### src/rtl/keypad_pkg.sv
`default_nettype none
// ============================================================================
// Module      : keypad_pkg
// Description : Shared types and helpers for the matrix-keypad scanner:
//               debounce FSM state encoding, key-event record, code-width
//               and key-code helpers.
//               No ports (package).
// Revision    : 1.0 - initial release
// ============================================================================
package keypad_pkg;

  // Widest key code supported (8 rows x 8 columns = 64 keys).
  localparam int MAX_CW = 6;

  // Default geometry of the block and the resulting event layout.
  localparam int KP_ROWS_DEF = 4;
  localparam int KP_COLS_DEF = 4;
  localparam int KP_CW_DEF   = $clog2(KP_ROWS_DEF * KP_COLS_DEF);
  localparam int KP_EW_DEF   = KP_CW_DEF + 1;

  // Debounce FSM states.
  typedef enum logic [1:0] {
    IDLE      = 2'd0,
    PRESSING  = 2'd1,
    HELD      = 2'd2,
    RELEASING = 2'd3
  } kp_state_t;

  // Key event record: release flag plus key code (widest layout).
  typedef struct packed {
    logic              rel;
    logic [MAX_CW-1:0] code;
  } kp_evt_t;

  // Code width for a given matrix geometry.
  function automatic int kp_cw(input int rows, input int cols);
    return $clog2(rows * cols);
  endfunction

  // Row-major key code: row * COLS + col.
  function automatic logic [MAX_CW-1:0] kp_key_code(input int row, input int col,
                                                    input int cols);
    return MAX_CW'(row * cols + col);
  endfunction

endpackage
`default_nettype wire

### src/rtl/keypad_evt_fifo.sv
`default_nettype none
// ============================================================================
// Module      : keypad_evt_fifo
// Description : Synchronous event FIFO with occupancy and full/empty flags.
//               Head entry is presented combinationally from storage and is
//               forced to zero while empty.
// Ports       : clk, reset       - clock, synchronous active-high reset
//               push, push_data  - write request / data (ignored when full
//                                  unless a pop happens in the same cycle)
//               pop              - advance head (ignored when empty)
//               pop_data         - head entry
//               level            - occupancy 0..DEPTH
//               full, empty      - status flags
// Revision    : 1.0 - initial release
// ============================================================================
module keypad_evt_fifo #(
  parameter int DEPTH = 8,   // power of two, >= 2
  parameter int WIDTH = 5
) (
  input  logic                     clk,
  input  logic                     reset,
  input  logic                     push,
  input  logic [WIDTH-1:0]         push_data,
  input  logic                     pop,
  output logic [WIDTH-1:0]         pop_data,
  output logic [$clog2(DEPTH):0]   level,
  output logic                     full,
  output logic                     empty
);

  localparam int AW = $clog2(DEPTH);

  logic [WIDTH-1:0] mem_q [DEPTH];
  logic [AW-1:0]    wr_ptr_q, wr_ptr_d;
  logic [AW-1:0]    rd_ptr_q, rd_ptr_d;
  logic [AW:0]      level_q, level_d;
  logic             do_push, do_pop;

  assign empty = (level_q == '0);
  assign full  = (level_q == (AW+1)'(DEPTH));

  // A pop frees a slot in the same cycle, so push+pop on a full FIFO succeeds.
  assign do_pop  = pop & ~empty;
  assign do_push = push & (~full | do_pop);

  always_comb begin
    wr_ptr_d = wr_ptr_q;
    rd_ptr_d = rd_ptr_q;
    level_d  = level_q;
    if (do_push) wr_ptr_d = wr_ptr_q + AW'(1);
    if (do_pop)  rd_ptr_d = rd_ptr_q + AW'(1);
    case ({do_push, do_pop})
      2'b10:   level_d = level_q + (AW+1)'(1);
      2'b01:   level_d = level_q - (AW+1)'(1);
      default: level_d = level_q;
    endcase
  end

  always_ff @(posedge clk) begin
    if (reset) begin
      wr_ptr_q <= '0;
      rd_ptr_q <= '0;
      level_q  <= '0;
    end else begin
      wr_ptr_q <= wr_ptr_d;
      rd_ptr_q <= rd_ptr_d;
      level_q  <= level_d;
    end
  end

  // Storage needs no reset: the head is masked while empty.
  always_ff @(posedge clk) begin
    if (!reset && do_push) mem_q[wr_ptr_q] <= push_data;
  end

  assign pop_data = empty ? '0 : mem_q[rd_ptr_q];
  assign level    = level_q;

endmodule
`default_nettype wire

### src/rtl/keypad_matrix_scanner.sv
`default_nettype none
// ============================================================================
// Module      : keypad_matrix_scanner
// Description : Parametrised matrix-keypad scanner. Drives one column low at
//               a time, samples the synchronised rows, reduces each sweep to
//               the lowest pressed code, debounces over whole sweeps and
//               queues press/release events in a FIFO popped via valid/ready.
// Ports       : clk, reset   - clock, synchronous active-high reset
//               enable       - scan enable
//               row_n        - row inputs, active-low, asynchronous
//               col_n        - column drive, active-low, one-cold
//               evt_valid    - FIFO head valid
//               evt_ready    - pop head when evt_valid & evt_ready
//               evt_data     - {release, code}, code = row*COLS+col
//               evt_level    - FIFO occupancy
//               overflow     - sticky, event dropped on full FIFO
//               ovf_clr      - clears overflow
//               irq          - evt_valid | overflow
// Revision    : 1.0 - initial release
// ============================================================================
module keypad_matrix_scanner
  import keypad_pkg::*;
#(
  parameter int ROWS     = 4,
  parameter int COLS     = 4,
  parameter int SCAN_DIV = 1000,
  parameter int DEBOUNCE = 4,
  parameter int DEPTH    = 8,
  parameter int REL_EVT  = 1
) (
  input  logic                        clk,
  input  logic                        reset,
  input  logic                        enable,
  input  logic [ROWS-1:0]             row_n,
  output logic [COLS-1:0]             col_n,
  output logic                        evt_valid,
  input  logic                        evt_ready,
  output logic [$clog2(ROWS*COLS):0]  evt_data,
  output logic [$clog2(DEPTH):0]      evt_level,
  output logic                        overflow,
  input  logic                        ovf_clr,
  output logic                        irq
);

  localparam int CW      = kp_cw(ROWS, COLS);
  localparam int EW      = CW + 1;
  localparam int DW      = $clog2(SCAN_DIV);
  localparam int COLW    = $clog2(COLS);
  localparam int ROWW    = $clog2(ROWS);
  localparam bit DEB_ONE = (DEBOUNCE <= 1);

  // --------------------------------------------------------------------------
  // Row synchroniser
  // --------------------------------------------------------------------------
  logic [ROWS-1:0] row_s1_q, row_s2_q;

  always_ff @(posedge clk) begin
    if (reset) begin
      row_s1_q <= '1;
      row_s2_q <= '1;
    end else begin
      row_s1_q <= row_n;
      row_s2_q <= row_s1_q;
    end
  end

  // --------------------------------------------------------------------------
  // Column scanner and sweep encoder
  // --------------------------------------------------------------------------
  logic [DW-1:0]   dwell_q, dwell_d;
  logic [COLW-1:0] col_q, col_d;
  logic [COLS-1:0] col_n_q, col_n_d;
  logic            acc_any_q, acc_any_d;
  logic [CW-1:0]   acc_code_q, acc_code_d;

  logic            sample_now, sweep_end;
  logic            col_hit;
  logic [ROWW-1:0] col_row;
  logic [CW-1:0]   col_code;
  logic            fin_any;
  logic [CW-1:0]   fin_code;

  // Lowest pressed row in the column being sampled. Rows are sampled at the
  // end of the dwell, so the synchroniser delay stays inside the dwell window.
  always_comb begin
    sample_now = enable && (dwell_q == DW'(SCAN_DIV - 1));
    sweep_end  = sample_now && (col_q == COLW'(COLS - 1));
    col_hit    = 1'b0;
    col_row    = '0;
    for (int r = ROWS - 1; r >= 0; r--) begin
      if (!row_s2_q[r]) begin
        col_hit = 1'b1;
        col_row = ROWW'(r);
      end
    end
    col_code = CW'(kp_key_code(int'(col_row), int'(col_q), COLS));
  end

  // Columns are visited in order but codes are row-major, so a later column
  // can still carry a lower code: keep a running minimum across the sweep.
  always_comb begin
    fin_any  = acc_any_q | col_hit;
    fin_code = acc_code_q;
    if (col_hit && (!acc_any_q || (col_code < acc_code_q))) fin_code = col_code;
  end

  always_comb begin
    dwell_d    = dwell_q;
    col_d      = col_q;
    acc_any_d  = acc_any_q;
    acc_code_d = acc_code_q;
    if (!enable) begin
      dwell_d    = '0;
      col_d      = '0;
      acc_any_d  = 1'b0;
      acc_code_d = '0;
    end else if (sample_now) begin
      dwell_d = '0;
      if (col_q == COLW'(COLS - 1)) begin
        col_d      = '0;
        acc_any_d  = 1'b0;
        acc_code_d = '0;
      end else begin
        col_d      = col_q + COLW'(1);
        acc_any_d  = fin_any;
        acc_code_d = fin_code;
      end
    end else begin
      dwell_d = dwell_q + DW'(1);
    end
    // Drive follows the column register so the pins change with the index.
    col_n_d = enable ? ~(COLS'(1) << col_d) : '1;
  end

  always_ff @(posedge clk) begin
    if (reset) begin
      dwell_q    <= '0;
      col_q      <= '0;
      col_n_q    <= '1;
      acc_any_q  <= 1'b0;
      acc_code_q <= '0;
    end else begin
      dwell_q    <= dwell_d;
      col_q      <= col_d;
      col_n_q    <= col_n_d;
      acc_any_q  <= acc_any_d;
      acc_code_q <= acc_code_d;
    end
  end

  // --------------------------------------------------------------------------
  // Debounce FSM: acts once per sweep on the final sweep result and registers
  // the push, which therefore lands in the cycle after the last sample.
  // --------------------------------------------------------------------------
  kp_state_t     state_q;
  logic [3:0]    cnt_q;
  logic [CW-1:0] key_q;
  logic          push_q;
  kp_evt_t       push_evt_q;
  logic [4:0]    cnt_next;
  logic          cnt_reach;

  assign cnt_next  = {1'b0, cnt_q} + 5'd1;
  assign cnt_reach = (cnt_next >= 5'(DEBOUNCE));

  always_ff @(posedge clk) begin
    if (reset || !enable) begin
      state_q    <= IDLE;
      cnt_q      <= '0;
      key_q      <= '0;
      push_q     <= 1'b0;
      push_evt_q <= '0;
    end else begin
      push_q <= 1'b0;
      if (sweep_end) begin
        case (state_q)
          IDLE: begin
            if (fin_any) begin
              key_q <= fin_code;
              if (DEB_ONE) begin
                state_q    <= HELD;
                push_q     <= 1'b1;
                push_evt_q <= '{rel: 1'b0, code: MAX_CW'(fin_code)};
              end else begin
                state_q <= PRESSING;
                cnt_q   <= 4'd1;
              end
            end
          end
          PRESSING: begin
            if (!fin_any) begin
              state_q <= IDLE;
            end else if (fin_code != key_q) begin
              key_q <= fin_code;
              cnt_q <= 4'd1;
            end else if (cnt_reach) begin
              state_q    <= HELD;
              push_q     <= 1'b1;
              push_evt_q <= '{rel: 1'b0, code: MAX_CW'(key_q)};
            end else begin
              cnt_q <= cnt_next[3:0];
            end
          end
          HELD: begin
            if (!fin_any || (fin_code != key_q)) begin
              if (DEB_ONE) begin
                state_q    <= IDLE;
                push_q     <= (REL_EVT != 0);
                push_evt_q <= '{rel: 1'b1, code: MAX_CW'(key_q)};
              end else begin
                state_q <= RELEASING;
                cnt_q   <= 4'd1;
              end
            end
          end
          RELEASING: begin
            if (fin_any && (fin_code == key_q)) begin
              state_q <= HELD;
            end else if (cnt_reach) begin
              state_q    <= IDLE;
              push_q     <= (REL_EVT != 0);
              push_evt_q <= '{rel: 1'b1, code: MAX_CW'(key_q)};
            end else begin
              cnt_q <= cnt_next[3:0];
            end
          end
          default: state_q <= IDLE;
        endcase
      end
    end
  end

  // Event record is stored at its widest; only CW code bits reach the FIFO.
  if (CW < MAX_CW) begin : g_code_pad
    logic unused_code_hi;
    assign unused_code_hi = ^push_evt_q.code[MAX_CW-1:CW];
  end

  // --------------------------------------------------------------------------
  // Event FIFO and overflow
  // --------------------------------------------------------------------------
  logic [EW-1:0] fifo_wdata;
  logic          fifo_full, fifo_empty, fifo_pop, evt_drop;
  logic          overflow_q, overflow_d;

  assign fifo_wdata = {push_evt_q.rel, push_evt_q.code[CW-1:0]};
  assign fifo_pop   = evt_ready & ~fifo_empty;
  assign evt_drop   = push_q & fifo_full & ~fifo_pop;

  // A drop in the same cycle as a clear keeps the flag set.
  always_comb begin
    overflow_d = evt_drop | (overflow_q & ~ovf_clr);
  end

  always_ff @(posedge clk) begin
    if (reset) overflow_q <= 1'b0;
    else       overflow_q <= overflow_d;
  end

  keypad_evt_fifo #(
    .DEPTH (DEPTH),
    .WIDTH (EW)
  ) u_evt_fifo (
    .clk       (clk),
    .reset     (reset),
    .push      (push_q),
    .push_data (fifo_wdata),
    .pop       (evt_ready),
    .pop_data  (evt_data),
    .level     (evt_level),
    .full      (fifo_full),
    .empty     (fifo_empty)
  );

  assign col_n     = col_n_q;
  assign evt_valid = ~fifo_empty;
  assign overflow  = overflow_q;
  assign irq       = ~fifo_empty | overflow_q;

endmodule
`default_nettype wire

### config.mk
export PLATFORM = asap7
export DESIGN_NAME = keypad_matrix_scanner
export DESIGN_NICKNAME = d
export VERILOG_FILES = /design/src/rtl/keypad_pkg.sv /design/src/rtl/keypad_evt_fifo.sv /design/src/rtl/keypad_matrix_scanner.sv
export SDC_FILE = /design/constraint.sdc
export NUM_CORES = 1
export LEC_CHECK = 0
export ABC_CLOCK_PERIOD_IN_PS = 770
export BUFFER_PORTS_ARGS = -buffer_cell BUFx2_ASAP7_75t_R
export CAP_MARGIN = 20
export CORE_ASPECT_RATIO = 1.2
export CORE_MARGIN = 1
export CORE_UTILIZATION = 45
export CORNER = BC
export DETAILED_ROUTE_END_ITERATION = 12
export PLACE_DENSITY = 0.71
export SYNTH_ARGS = -nofsm -noshare
export SYNTH_HDL_FRONTEND = slang
export SYNTH_SLANG_ARGS = --single-unit
export TNS_END_PERCENT = 30
### constraint.sdc
# times in ps, capacitances in fF
create_clock -name clk -period 770 [get_ports clk]
set_clock_uncertainty 5 [all_clocks]
set_input_delay 77 -clock clk [delete_from_list [all_inputs] [get_ports clk]]
set_output_delay 77 -clock clk [all_outputs]
set_load 0.5 [all_outputs]
# --- After elaboration in Yosys (flattened, before gate mapping) ---
# Memories as Yosys holds them, arrays and structs flattened. A register that Yosys moved wholly into a read port is not among the register bits.
# Index checks and enable logic that the tools add are counted.
classes:
  addsub: 8
  n_lt_le_gt_ge: 2
  n_eq_ne: 21
  shifts: 1
  n_mux: 50
  bitwise_logic: 16
  n_reduce_logical: 24
op_table:
  columns: ["operator", "count"]
  rows:
  - ["2-to-1 mux 4 bit", 11]
  - ["2-to-1 mux 7 bit", 5]
  - ["2-to-1 mux 2 bit", 14]
  - ["!= test 2 bit, second input constant", 8]
  - ["case mux 4 bit (2 select lines)", 2]
  - ["case mux 4 bit (4 select lines)", 1]
  - ["case mux 7 bit (2 select lines)", 1]
  - ["2-to-1 mux 1 bit", 11]
  - ["adder 10 x 1 -> 10 bit, second input constant", 1]
  - ["== test 10 bit, second input constant", 1]
  - ["AND reduction 5 bit", 2]
  - ["!= test 3 bit, second input constant", 3]
  - ["== test 2 bit, second input constant", 4]
  - ["case mux 2 bit (4 select lines)", 1]
  - ["AND reduction 7 bit", 1]
  - ["adder 3 x 1 -> 3 bit, second input constant", 2]
  - ["2-to-1 mux 3 bit", 2]
  - ["inverter 1 bit", 6]
  - ["AND reduction 6 bit", 1]
  - ["nonzero test 2 bit", 3]
  - ["adder 4 x 1 -> 5 bit, second input constant", 1]
  - ["AND 1 bit", 5]
  - [">= comparator 5 x 3 -> 1 bit, second input constant", 1]
  - ["logical AND 1 bit", 5]
  - ["20 further kinds", 30]
totals:
  reg_bits: 56
  ram_bits: 40
  inputBits: 9
  elab_cells: 140
  n_memories: 1
mem_list:
  columns: ["name", "depth", "word_bits", "rd", "rd_ports_with_merged_regs", "wr", "line", "text"]
  rows:
  - ["u_evt_fifo.mem_q", 8, 5, 1, 1, 1, "keypad_evt_fifo.sv:33", "logic [WIDTH-1:0] mem_q [DEPTH];"]

# --- Longest topological paths before layout ---
# Gate-level depths: netlist of run 1.
logic_depth:
  word_depth: 13
  depth_mapped: 12

# --- Cells and area by module ---
# A second synthesis of run 1 with hierarchy kept.
unflattened:
  hier_cells: 629
  hier_area_um2: 79.621
modules_own_cells:
  columns: ["module", "instances", "cells_per_inst", "area_per_inst_um2", "seq_area_each_um2"]
  rows:
  - ["keypad_matrix_scanner", 1, 306, 40.241, 13.414]
  - ["keypad_evt_fifo", 1, 323, 39.381, 15.455]

# --- Worst setup path before layout of run 1 ---
# No wires, ideal clock.
synth_timing:
  kind: "register to register"
  start: "register u_evt_fifo.level_q[2] (netlist: u_evt_fifo.level[2])"
  end: "register u_evt_fifo.level_q[3] (netlist: u_evt_fifo.level[3])"
  setup_ps: 15.0
  t_arrival_ps: 268.5
  path_slack_ps: 481.4
  stages_incl_launch_ff: 13
  path_buffers: 1
  path_cell_list: "DFFHQNx1 -> AND3x1 -> NAND2x1 -> NAND2x1 -> OR2x2 -> BUFx2 -> INVx1 -> FAx1 -> FAx1 -> OR3x1 -> OA21x2 -> XNOR2x2 -> AND2x2"
synth_between:
  elab_chain_cells: 7
  elab_cells_between_ends: 13
  cone_classes: "2 x add/sub; 3 x eq/ne; 1 x mux; 5 x bitwise; 2 x reduce/logical"
synth_rtl:
  columns: ["item", "line", "text"]
  rows:
  - ["start: declaration", "keypad_evt_fifo.sv:36", "logic [AW:0] level_q, level_d;"]
  - ["start signal: assignment", "keypad_evt_fifo.sv:67", "level_q <= level_d;"]
  - ["logical NOT 4 bit *", "keypad_evt_fifo.sv:39", "assign empty = (level_q == '0);"]
  - ["inverter 1 bit *", null, null]
  - ["via evt_valid", "keypad_matrix_scanner.sv:36", "output logic evt_valid,"]
  - ["AND 1 bit *", "keypad_evt_fifo.sv:43", "assign do_pop = pop & ~empty;"]
  - ["bitwise OR 1 bit", "keypad_evt_fifo.sv:44", "assign do_push = push & (~full | do_pop);"]
  - ["AND 1 bit", "keypad_evt_fifo.sv:44", null]
  - ["== test 2 x 1 -> 1 bit or == test 2 bit (tied branches)", "keypad_evt_fifo.sv:52", "case ({do_push, do_pop})"]
  - ["case mux 4 bit (2 select lines) or nonzero test 2 bit (tied branches)", null, null]
# The timed path passes the listed nets; every way through them passes the cells marked *.
# A chain may end at the register's enable or synchronous reset.

==> results.ini, run 1 <==
[worst_setup_path]
crit_type=flip-flop to primary output
critPathLaunchType=flip-flop
critPathCaptureType=primary output
cp.arrival_ps=256
worstPathRequired_ps=688
worst-path-max-fanout=23

[logic_synthesis]
async_reset_ff_share_pct=0
syn_inst=581
yosysTopAreaCellShare_pct=39.3
syn_area_sq_um=73.4
yosys.cell_types.count=35
ys_top_cells_by_area=DFFHQNx1 39%, NAND2x1 8.3%, AND3x1 5.8%
ys_seq_area_share_pct=39.3
ys_ff_latch=99
yosysTopAreaCell=DFFHQNx1
synth_flop_cell=DFFHQNx1
syn_nets=592
synth_warnings=1
syn_area_per_cell_sq_um=0.126

[die]
coreArea_sq_um=160
die_area_sq_um=218
rows=51
fp.dieH_um=16.0
fp.dieW_um=13.7
num_io_pins=25
start_util_pct=45.9

[global_route]
grt_max_degree=41
grt_overflow=0
track_usage_pct=7.14
grt_first_pass_wirelength_um=2040
grt_pass1_vias=4493

[sta]
slew_headroom_pct=61.8
drv_slew=0
fin_crit_sh_pct=43.9
rsz0062_at_grt=no
final.setup.tns_ps=0
setup_viol=0
setup_slack_ps=432
hold_viol=0
tightest_slew_ps=122
max_freq_mhz=2960
finalCriticalPeriod_ps=338

[clock_network]
root_buffer=BUFx4
cts_buffers=9
ctsHoldBuffers=0
cts.clk_slew.worst_paths_ps=22
cts_setup_buffers=0
tritoncts=done
clk_latency_ps=50
cts_sinks=99
clock_path_buffers=2
cts_resized=0
htreeDepth=3

[place]
io_buffers=24
hpwl_um=931
gp_congestion=0.530
pre_cts_slack_ps=453

[detailed_routing]
post_drt_via_cell_ratio=6.83
route.m3.wl_um=652
wl_m2_um=481
antenna_left=0
vias=4774
drt-total-wl_um=1230
drc=0
wl_per_cell_um=1.76
drt_first_pass_iters=4
dr.max_layer_used=M5
m4_length_um=71
drt_iter0_drc=159

[outcome]
status=finished, final reports clean

[pwr]
p_leak_nw=51.8
ir_drop_v=0.00172
power_density_mw_per_mm2=6000
finalPower_mw=0.471

[cells_and_area]
syn_to_final_growth_pct=6.95
nets=603
diodes=0
drive_above_1_share_pct=29.6

[flow_run]
max_cap_viol_count=0

[worst_hold_path]
hold_path.class=flip-flop to flip-flop

==> critical path, cell delays in order, from the launching register on <==
cell	delay (ps)
DFFHQNx1	88
BUFx12f	29
NAND2x1	8
OA211x2	28
OR3x1	22
AND3x1	12
BUFx2	13
==> registers in the layout, indices dropped and copies added, names as in the netlist, named ones only <==
register	flops
u_evt_fifo.wr_ptr_q	3
acc_code_q	4
push_q	1
state_q	2
dwell_q	10
u_evt_fifo.mem_q	40
u_evt_fifo.level	4
key_q	4
col_q	2
row_s1_q	4
overflow	1
u_evt_fifo.rd_ptr_q	3
col_n	4
row_s2_q	4
acc_any_q	1
cnt_q	4
fifo_wdata	5
==> worst paths after layout <==
path          startpoint           to  slack (ps)  cells past startpoint
max            flip-flop  evt_data[2]         432                      6
min          row_s1_q[0]  row_s2_q[0]          26                      1
max reg2reg  row_s2_q[1]     cnt_q[0]         453                      9
min reg2reg  row_s1_q[0]  row_s2_q[0]          26                      1
==> layout make-up <==
cell class | count | area, sq um
multi-input cells | 388 | 39.5
repair buffers | 25 | 2.01
clock inverters | 4 | 0.569
clock buffers | 12 | 1.55
flip-flops and latches | 99 | 28.9
inverters | 69 | 3.02
fillers | 796 | 81.3
well taps | 102 | 2.97
==> cell usage in the layout, fill, tap and decap left out, types with 19 or more instances in the layout <==
cell type   n
INVx1      69
OR3x1      41
OA21x2     34
AOI21x1    21
BUFx2      25
DFFHQNx1   99
NAND2x1    70
AND2x2     27
AO21x1     19
AND3x1     49
OA211x2    34
==> per-layer routing <==
layer  up-vias  GRT usage [%]
M2        2579           15.5
M3         188           15.2
M1        1987              -
M4          20           2.01
M7           -              0
M5           0           1.85
M6           0              0
==> synthesized netlist by cell type (17+ instances only) <==
| cell | count |
|---|---|
| NAND2x1 | 70 |
| OA21x2 | 34 |
| AO21x1 | 19 |
| DFFHQNx1 | 99 |
| AND2x2 | 27 |
| OR3x1 | 41 |
| AND3x1 | 49 |
| INVx1 | 69 |
| NOR2x1 | 17 |
| OR2x2 | 18 |
| AOI21x1 | 21 |
| BUFx2 | 21 |
| OA211x2 | 34 |
==> cell families (layout without fill, tap and decap cells) <==
group / after synthesis / after routing / share of synthesized area (%)
xor gates and xnor gates: 12 / 12 / 2.62
DFF: 99 / 99 / 39.3
AOI/OAI and AO/OA: 126 / 126 / 20.1
adders and majority gates: 2 / 2 / 0.556
buffers and inverters: 94 / 110 / 6.83
and+or+nand+nor: 248 / 248 / 30.6
==> power by group <==
group / switching (mW) / total (mW) / internal, mW
combinational: 0.0577 / 0.132 / 0.0742
clock: 0.0674 / 0.121 / 0.0537
sequential: 0.0133 / 0.218 / 0.205
total: 0.138 / 0.471 / 0.333
==> stage by stage <==
step	hold WS [ps]	instances	area (sq um)	utilization, %
2_1_floorplan	25.4	581	73.4	-
5_1_grt	26.2	699	78.5	49.1
4_1_cts	25.7	698	78.3	49.0
3_3_place_gp	25.5	682	76.2	47.6
6_report	25.5	699	78.5	49.1
3_5_place_dp	25.6	682	76.2	47.6
(Power assumes the default switching activity.)
==> run 2, diff against run 1 <==
Settings changed: ABC_CLOCK_PERIOD_IN_PS 770 to 300, PLACE_DENSITY 0.71 to 0.73.
Clock period 770 ps to 300 ps, I/O delays scaled along.
==> run 2 against run 1 <==
  * Sequential share of layout area shrank 1.0 points
  * Combinational power grew to 2.7 times the previous value
  * Global-route usage is essentially flat
  * Clock-buffer cell count is the same
  * Via count grew 2.9%
  * Register-to-register slack lost 450 ps
  * Critical endpoint is now cnt_q[0]
  * Sequential cell count is the same
  * Clock power grew to 3.2 times the previous value
  * Critical path depth grew 3
  * Utilization grew 1.4 points
  * Hold slack lost 21 ps
  * Setup slack lost 420 ps
==> results.ini, run 2 (same netlist as run 1, synthesis figures left out) <==
[pwr]
power_density_mw_per_mm2=16000  ; +170%
p_leak_nw=53.6  ; +3.6%
ir_drop_v=0.00546  ; +220%

[cells_and_area]
regMostFlops=u_evt_fifo.mem_q
nets=624  ; +3.5%
final_common_cell=DFFHQNx1
syn_to_final_growth_pct=10.0
final_cell_area_sq_um=80.8  ; +2.9%
nFillCells=807  ; +1.4%
largest_reg_flops=40  ; unchanged
diodes=0  ; unchanged
final_cell_mix=99 x DFFHQNx1, 70 x NAND2x1, 69 x INVx1
utilization_pct=50.5  ; +1.4 points
drive_above_1_share_pct=32.0  ; +2.4 points

[detailed_routing]
post_drt_via_cell_ratio=6.82  ; about the same
wl_per_cell_um=1.73  ; -1.7%
vias=4913  ; +2.9%
wl_m2_um=482  ; +0.21%
drc=0  ; unchanged
antenna_left=0  ; unchanged
drt_iter0_drc=122  ; -23%
drt_first_pass_iters=3  ; -1
route.m3.wl_um=668  ; +2.5%
m4_length_um=69  ; -2.8%
drt-total-wl_um=1240  ; +1.2%

[sta]
max_freq_mhz=3430
tightest_slew_ps=99.8  ; -22.4 ps
rsz0062_at_grt=no
hold_viol=0  ; unchanged
finalCriticalPeriod_ps=292
final.setup.tns_ps=0  ; unchanged
setup_slack_ps=8.13  ; -424 ps
fin_hold_ws_ps=4.31  ; -21.2 ps
setup_viol=0  ; unchanged
fin_crit_sh_pct=97.3
slew_headroom_pct=68.8  ; +7.0 points
drv_slew=0  ; unchanged

[worst_setup_path]
cp_num_buf_inv=0  ; -2
cp.arrival_ps=335  ; +79 ps
cp_cell_sequence=NOR2x1, AO21x1, AND2x4, AOI22x1, OA211x2, OR4x1, OR3x2, OA211x2, OA211x2
worst-path-max-fanout=7  ; -70%
critPathLaunchType=flip-flop
critPathTopFamily=compound AO/OA/AOI/OAI gates
critPathCaptureType=flip-flop
crit_type=flip-flop to flip-flop
reg2reg_to=cnt_q[0]
rr_startpoint=row_s2_q[1]
worstPathRequired_ps=343  ; -345 ps
worst_path_max_delay_cell=DFFHQNx1
r2r_cells=9  ; unchanged
cpMostUsedCell=OA211x2
r2r_slack_ps=8  ; -445 ps
critPathMaxStageDelay_ps=56  ; -32 ps

[die]
start_util_pct=45.9  ; unchanged
die_area_sq_um=218  ; unchanged
coreArea_sq_um=160  ; unchanged
rows=51  ; unchanged
num_io_pins=25  ; unchanged
fp.dieH_um=16.0  ; unchanged
fp.dieW_um=13.7  ; unchanged

[clock_network]
cts_setup_buffers=0  ; unchanged
clk_latency_ps=52  ; +2 ps
clock_path_buffers=2  ; unchanged
cts_resized=0  ; unchanged
cts_buffers=9  ; unchanged
ctsHoldBuffers=13  ; +13
htreeDepth=3  ; unchanged
tritoncts=done
cts_sinks=99  ; unchanged
cts.clk_slew.worst_paths_ps=23  ; about the same
root_buffer=BUFx4

[global_route]
grt_max_degree=41  ; unchanged
grt_pass1_vias=4617  ; +2.8%
track_usage_pct=7.14  ; about the same
grt_first_pass_wirelength_um=2060  ; +0.93%
grt_overflow=0  ; unchanged

[flow_run]
max_cap_viol_count=0  ; unchanged

[worst_hold_path]
hp-start=enable
hold_depth=3  ; +2
min_to=dwell_q[1]
hold_path.class=primary input to flip-flop

[place]
pre_cts_slack_ps=9.13  ; -444 ps
gp_congestion=0.543  ; +2.3%
io_buffers=24  ; unchanged
dpl-instance-area_sq_um=76.9  ; +1.0%
hpwl_um=937  ; +0.63%

[outcome]
status=finished, final reports clean

==> run 2: cell types whose count changed in the layout (fill, tap and decap cells not counted), sizes merged <==
cell     before  now
CKINVDC       1    2
INV          72   71
BUF          37   58
==> run 2: area by class of cell <==
| type | count | area (sq um) | share of cell area (%) |
|---|---|---|---|
| Clock inverter | 4 | 0.875 | 1.08 |
| Sequential cell | 99 | 28.9 | 35.7 |
| Multi-Input combinational cell | 388 | 39.5 | 48.9 |
| Clock buffer | 12 | 2.03 | 2.51 |
| Timing Repair Buffer | 46 | 3.48 | 4.31 |
| Tap cell | 102 | 2.97 | 3.68 |
| Inverter | 69 | 3.02 | 3.74 |
==> run 2: metrics by stage <==
step                      instances  power (mW)
after detailed placement        691       0.922
after global placement          691       0.918
final                           720        1.29
after floorplan                 581       0.844
after global routing            720        1.32
after CTS                       720        1.30
==> run 2: worst min-delay path, stage by stage <==
cell and delay, ps:
BUFx2 10, BUFx2 19, AND3x1 14
==> run 2: worst max path at each step <==
stage | start | to | slack, ps | cells after the start
2_1_floorplan | u_evt_fifo.level[2] | u_evt_fifo.level[3] | 11 | 12
6_report | row_s2_q[1] | cnt_q[0] | 8 | 9
5_1_grt | row_s2_q[1] | cnt_q[0] | 2 | 9
3_3_place_gp | row_s2_q[1] | cnt_q[0] | 16 | 9
4_1_cts | row_s2_q[1] | cnt_q[0] | 11 | 9
3_5_place_dp | row_s2_q[1] | cnt_q[0] | 9 | 9
==> run 2: power breakdown <==
| part | switching [mW] | total, mW | internal (mW) | leakage, nW |
|---|---|---|---|---|
| registers | 0.0219 | 0.548 | 0.526 | 15.0 |
| logic | 0.160 | 0.353 | 0.193 | 36.4 |
| clock network | 0.191 | 0.388 | 0.197 | 2.24 |
| total | 0.373 | 1.29 | 0.917 | 53.6 |
==> run 2: layer usage <==
| metal | track usage (%) | up-vias | share of wire [%] |
|---|---|---|---|
| M1 | - | 2029 | - |
| M2 | 15.3 | 2691 | 39 |
| M3 | 15.3 | 171 | 54 |
| M4 | 2.20 | 22 | 5.6 |
| M5 | 1.69 | 0 | 1.9 |
| M6 | 0 | 0 | 0 |
| M7 | 0 | - | 0 |
==> run 3, diff against run 2 <==
Settings changed: BUFFER_PORTS_ARGS -buffer_cell BUFx2_ASAP7_75t_R to unset, DONT_BUFFER_PORTS set to 1, PLACE_DENSITY 0.73 to 0.71, SKIP_LAST_GASP set to 1.
==> run 3 against run 2 <==
  * Hold slack got worse by 3.6 ps
  * Clock-buffer cell count did not move
  * Global-route usage rose by 0.10 points
  * First-iteration DRC count rose by 4.9%
  * Critical path type unchanged
  * Largest cell class unchanged
==> results.ini, run 3 (same netlist as run 1, synthesis figures left out) <==
[place]
gp_congestion=0.545  ; +0.37%
dp.cells=667  ; -3.5%
hpwl_um=929  ; -0.92%
io_buffers=0  ; -100%
pre_cts_slack_ps=9.86  ; +0.729 ps
dpl-instance-area_sq_um=75.2  ; -2.3%

[detailed_routing]
wl_m2_um=495  ; +2.7%
antenna_left=0  ; unchanged
vias=4812  ; -2.1%
m4_length_um=86  ; +25%
drt_iter0_drc=128  ; +4.9%
wl_per_cell_um=1.79  ; +3.5%
drc=0  ; unchanged
post_drt_via_cell_ratio=6.81  ; -0.25%
route.m3.wl_um=659  ; -1.3%
drt-total-wl_um=1260  ; +1.6%
drt_first_pass_iters=3  ; unchanged

[clock_network]
htreeDepth=3  ; unchanged
cts.clk_slew.worst_paths_ps=22  ; about the same
clk_latency_ps=50  ; -2 ps
cts_sinks=99  ; unchanged
cts_resized=0  ; unchanged
root_buffer=BUFx4
cts_buffers=9  ; unchanged
clock_path_buffers=2  ; unchanged
cts_setup_buffers=0  ; unchanged
tritoncts=done
ctsHoldBuffers=23  ; +10

[pwr]
power_frac_clock_pct=25.4  ; -4.7 points
finalPower_mw=1.15  ; -11%
combPwrFrac_pct=27.1  ; -0.3 points
switching_power_mw=0.352  ; -5.6%
p_int_mw=0.801  ; -13%
power.share.switching_pct=30.5  ; +1.6 points
power_density_mw_per_mm2=14600  ; -8.4%
p_seq_share_pct=47.5  ; +5.0 points
p_leak_nw=52.1  ; -2.9%
ir_drop_v=0.00555  ; +1.8%

[sta]
max_freq_mhz=3450  ; +0.84%
slew_headroom_pct=70.8  ; +2.0 points
hold_viol=0  ; unchanged
finalCriticalPeriod_ps=289  ; -2.43 ps
setup_slack_ps=10.6  ; +2.43 ps
final.setup.tns_ps=0  ; unchanged
rsz0062_at_grt=no
fin_hold_ws_ps=0.744  ; -3.56 ps
setup_viol=0  ; unchanged
tightest_slew_ps=93.4  ; -6.47 ps
fin_crit_sh_pct=96.5  ; -0.81 points
drv_slew=0  ; unchanged

[die]
die_area_sq_um=218  ; unchanged
rows=51  ; unchanged
start_util_pct=45.9  ; unchanged
num_io_pins=25  ; unchanged
fp.dieW_um=13.7  ; unchanged
coreArea_sq_um=160  ; unchanged
fp.dieH_um=16.0  ; unchanged

[global_route]
grt_max_degree=41  ; unchanged
grt_first_pass_wirelength_um=2060  ; +0.29%
track_usage_pct=7.24  ; +0.10 points
grt_overflow=0  ; unchanged
grt_pass1_vias=4588  ; -0.63%

[cells_and_area]
nFillCells=774  ; -4.1%
final_cell_mix=99 x DFFHQNx1, 70 x NAND2x1, 69 x INVx1
drive_above_1_share_pct=30.6  ; -1.5 points
fin_cells=707  ; -1.8%
final_common_cell=DFFHQNx1
utilization_pct=49.3  ; -1.2 points
final_cell_area_sq_um=78.9  ; -2.4%
regMostFlops=u_evt_fifo.mem_q
nets=611  ; -2.1%
largest_reg_flops=40  ; unchanged
syn_to_final_growth_pct=7.41
diodes=0  ; unchanged

[worst_setup_path]
worst_path_max_delay_cell=DFFHQNx1
crit_type=flip-flop to flip-flop
reg2reg_to=cnt_q[0]
worst-path-max-fanout=7  ; unchanged
cp.arrival_ps=332  ; -3 ps
critPathTopFamily=compound AO/OA/AOI/OAI gates
r2r_slack_ps=11  ; +2 ps
cpMostUsedCell=OA211x2
rr_startpoint=row_s2_q[1]
worstPathRequired_ps=343  ; about the same
cp_cell_sequence=NOR2x1, AO21x1, AND2x4, AOI22x1, OA211x2, OR4x1, OR3x2, OA211x2, OA211x2
critPathMaxStageDelay_ps=56  ; about the same
critPathCaptureType=flip-flop
critPathLaunch=row_s2_q[1]
cp_num_buf_inv=0  ; unchanged
critPathLaunchType=flip-flop
r2r_cells=9  ; unchanged

[worst_hold_path]
hp-start=enable
min_to=acc_code_q[2]
hold_path.class=primary input to flip-flop
hold_depth=2  ; -1

[flow_run]
max_cap_viol_count=0  ; unchanged

[outcome]
status=finished, final reports clean

-- run 3: area by class of cell --
cell class | count | area (sq um) | area share (%)
clock buffer | 12 | 1.34 | 1.70
clock inverter | 4 | 0.583 | 0.740
inverter | 69 | 3.02 | 3.83
multi-input combinational | 388 | 39.5 | 50.1
sequential | 99 | 28.9 | 36.6
tap | 102 | 2.97 | 3.77
timing repair buffer | 33 | 2.54 | 3.22
-- run 3: worst max path at each step --
| stage | end | depth (start not counted) |
|---|---|---|
| after floorplan | u_evt_fifo.level[3] | 12 |
| after global placement | cnt_q[0] | 9 |
| after detailed placement | cnt_q[0] | 9 |
| after CTS | cnt_q[0] | 9 |
| after global routing | cnt_q[0] | 9 |
| final | cnt_q[0] | 9 |
-- run 3: power by group through the flow --
stage / combinational, mW / clock (mW) / sequential, mW
floorplan: 0.278 / 0 / 0.565
global placement: 0.302 / 0 / 0.568
detailed placement: 0.305 / 0 / 0.568
CTS: 0.313 / 0.296 / 0.548
global route: 0.327 / 0.309 / 0.550
finish: 0.312 / 0.293 / 0.548
-- run 3: routing by layer --
metal	GRT usage, %	vias up	share of wire [%]
M1	-	2003	-
M2	15.7	2630	39
M3	15.3	155	52
M4	2.29	24	6.8
M5	1.87	0	1.7
M6	0	0	0
M7	0	-	0
-- run 3: worst register-to-register path, stage delays in order, from the launching register on --
cell,delay [ps]
DFFHQNx1,56
NOR2x1,18
AO21x1,22
AND2x4,20
AOI22x1,13
OA211x2,37
OR4x1,32
OR3x2,33
OA211x2,30
OA211x2,22
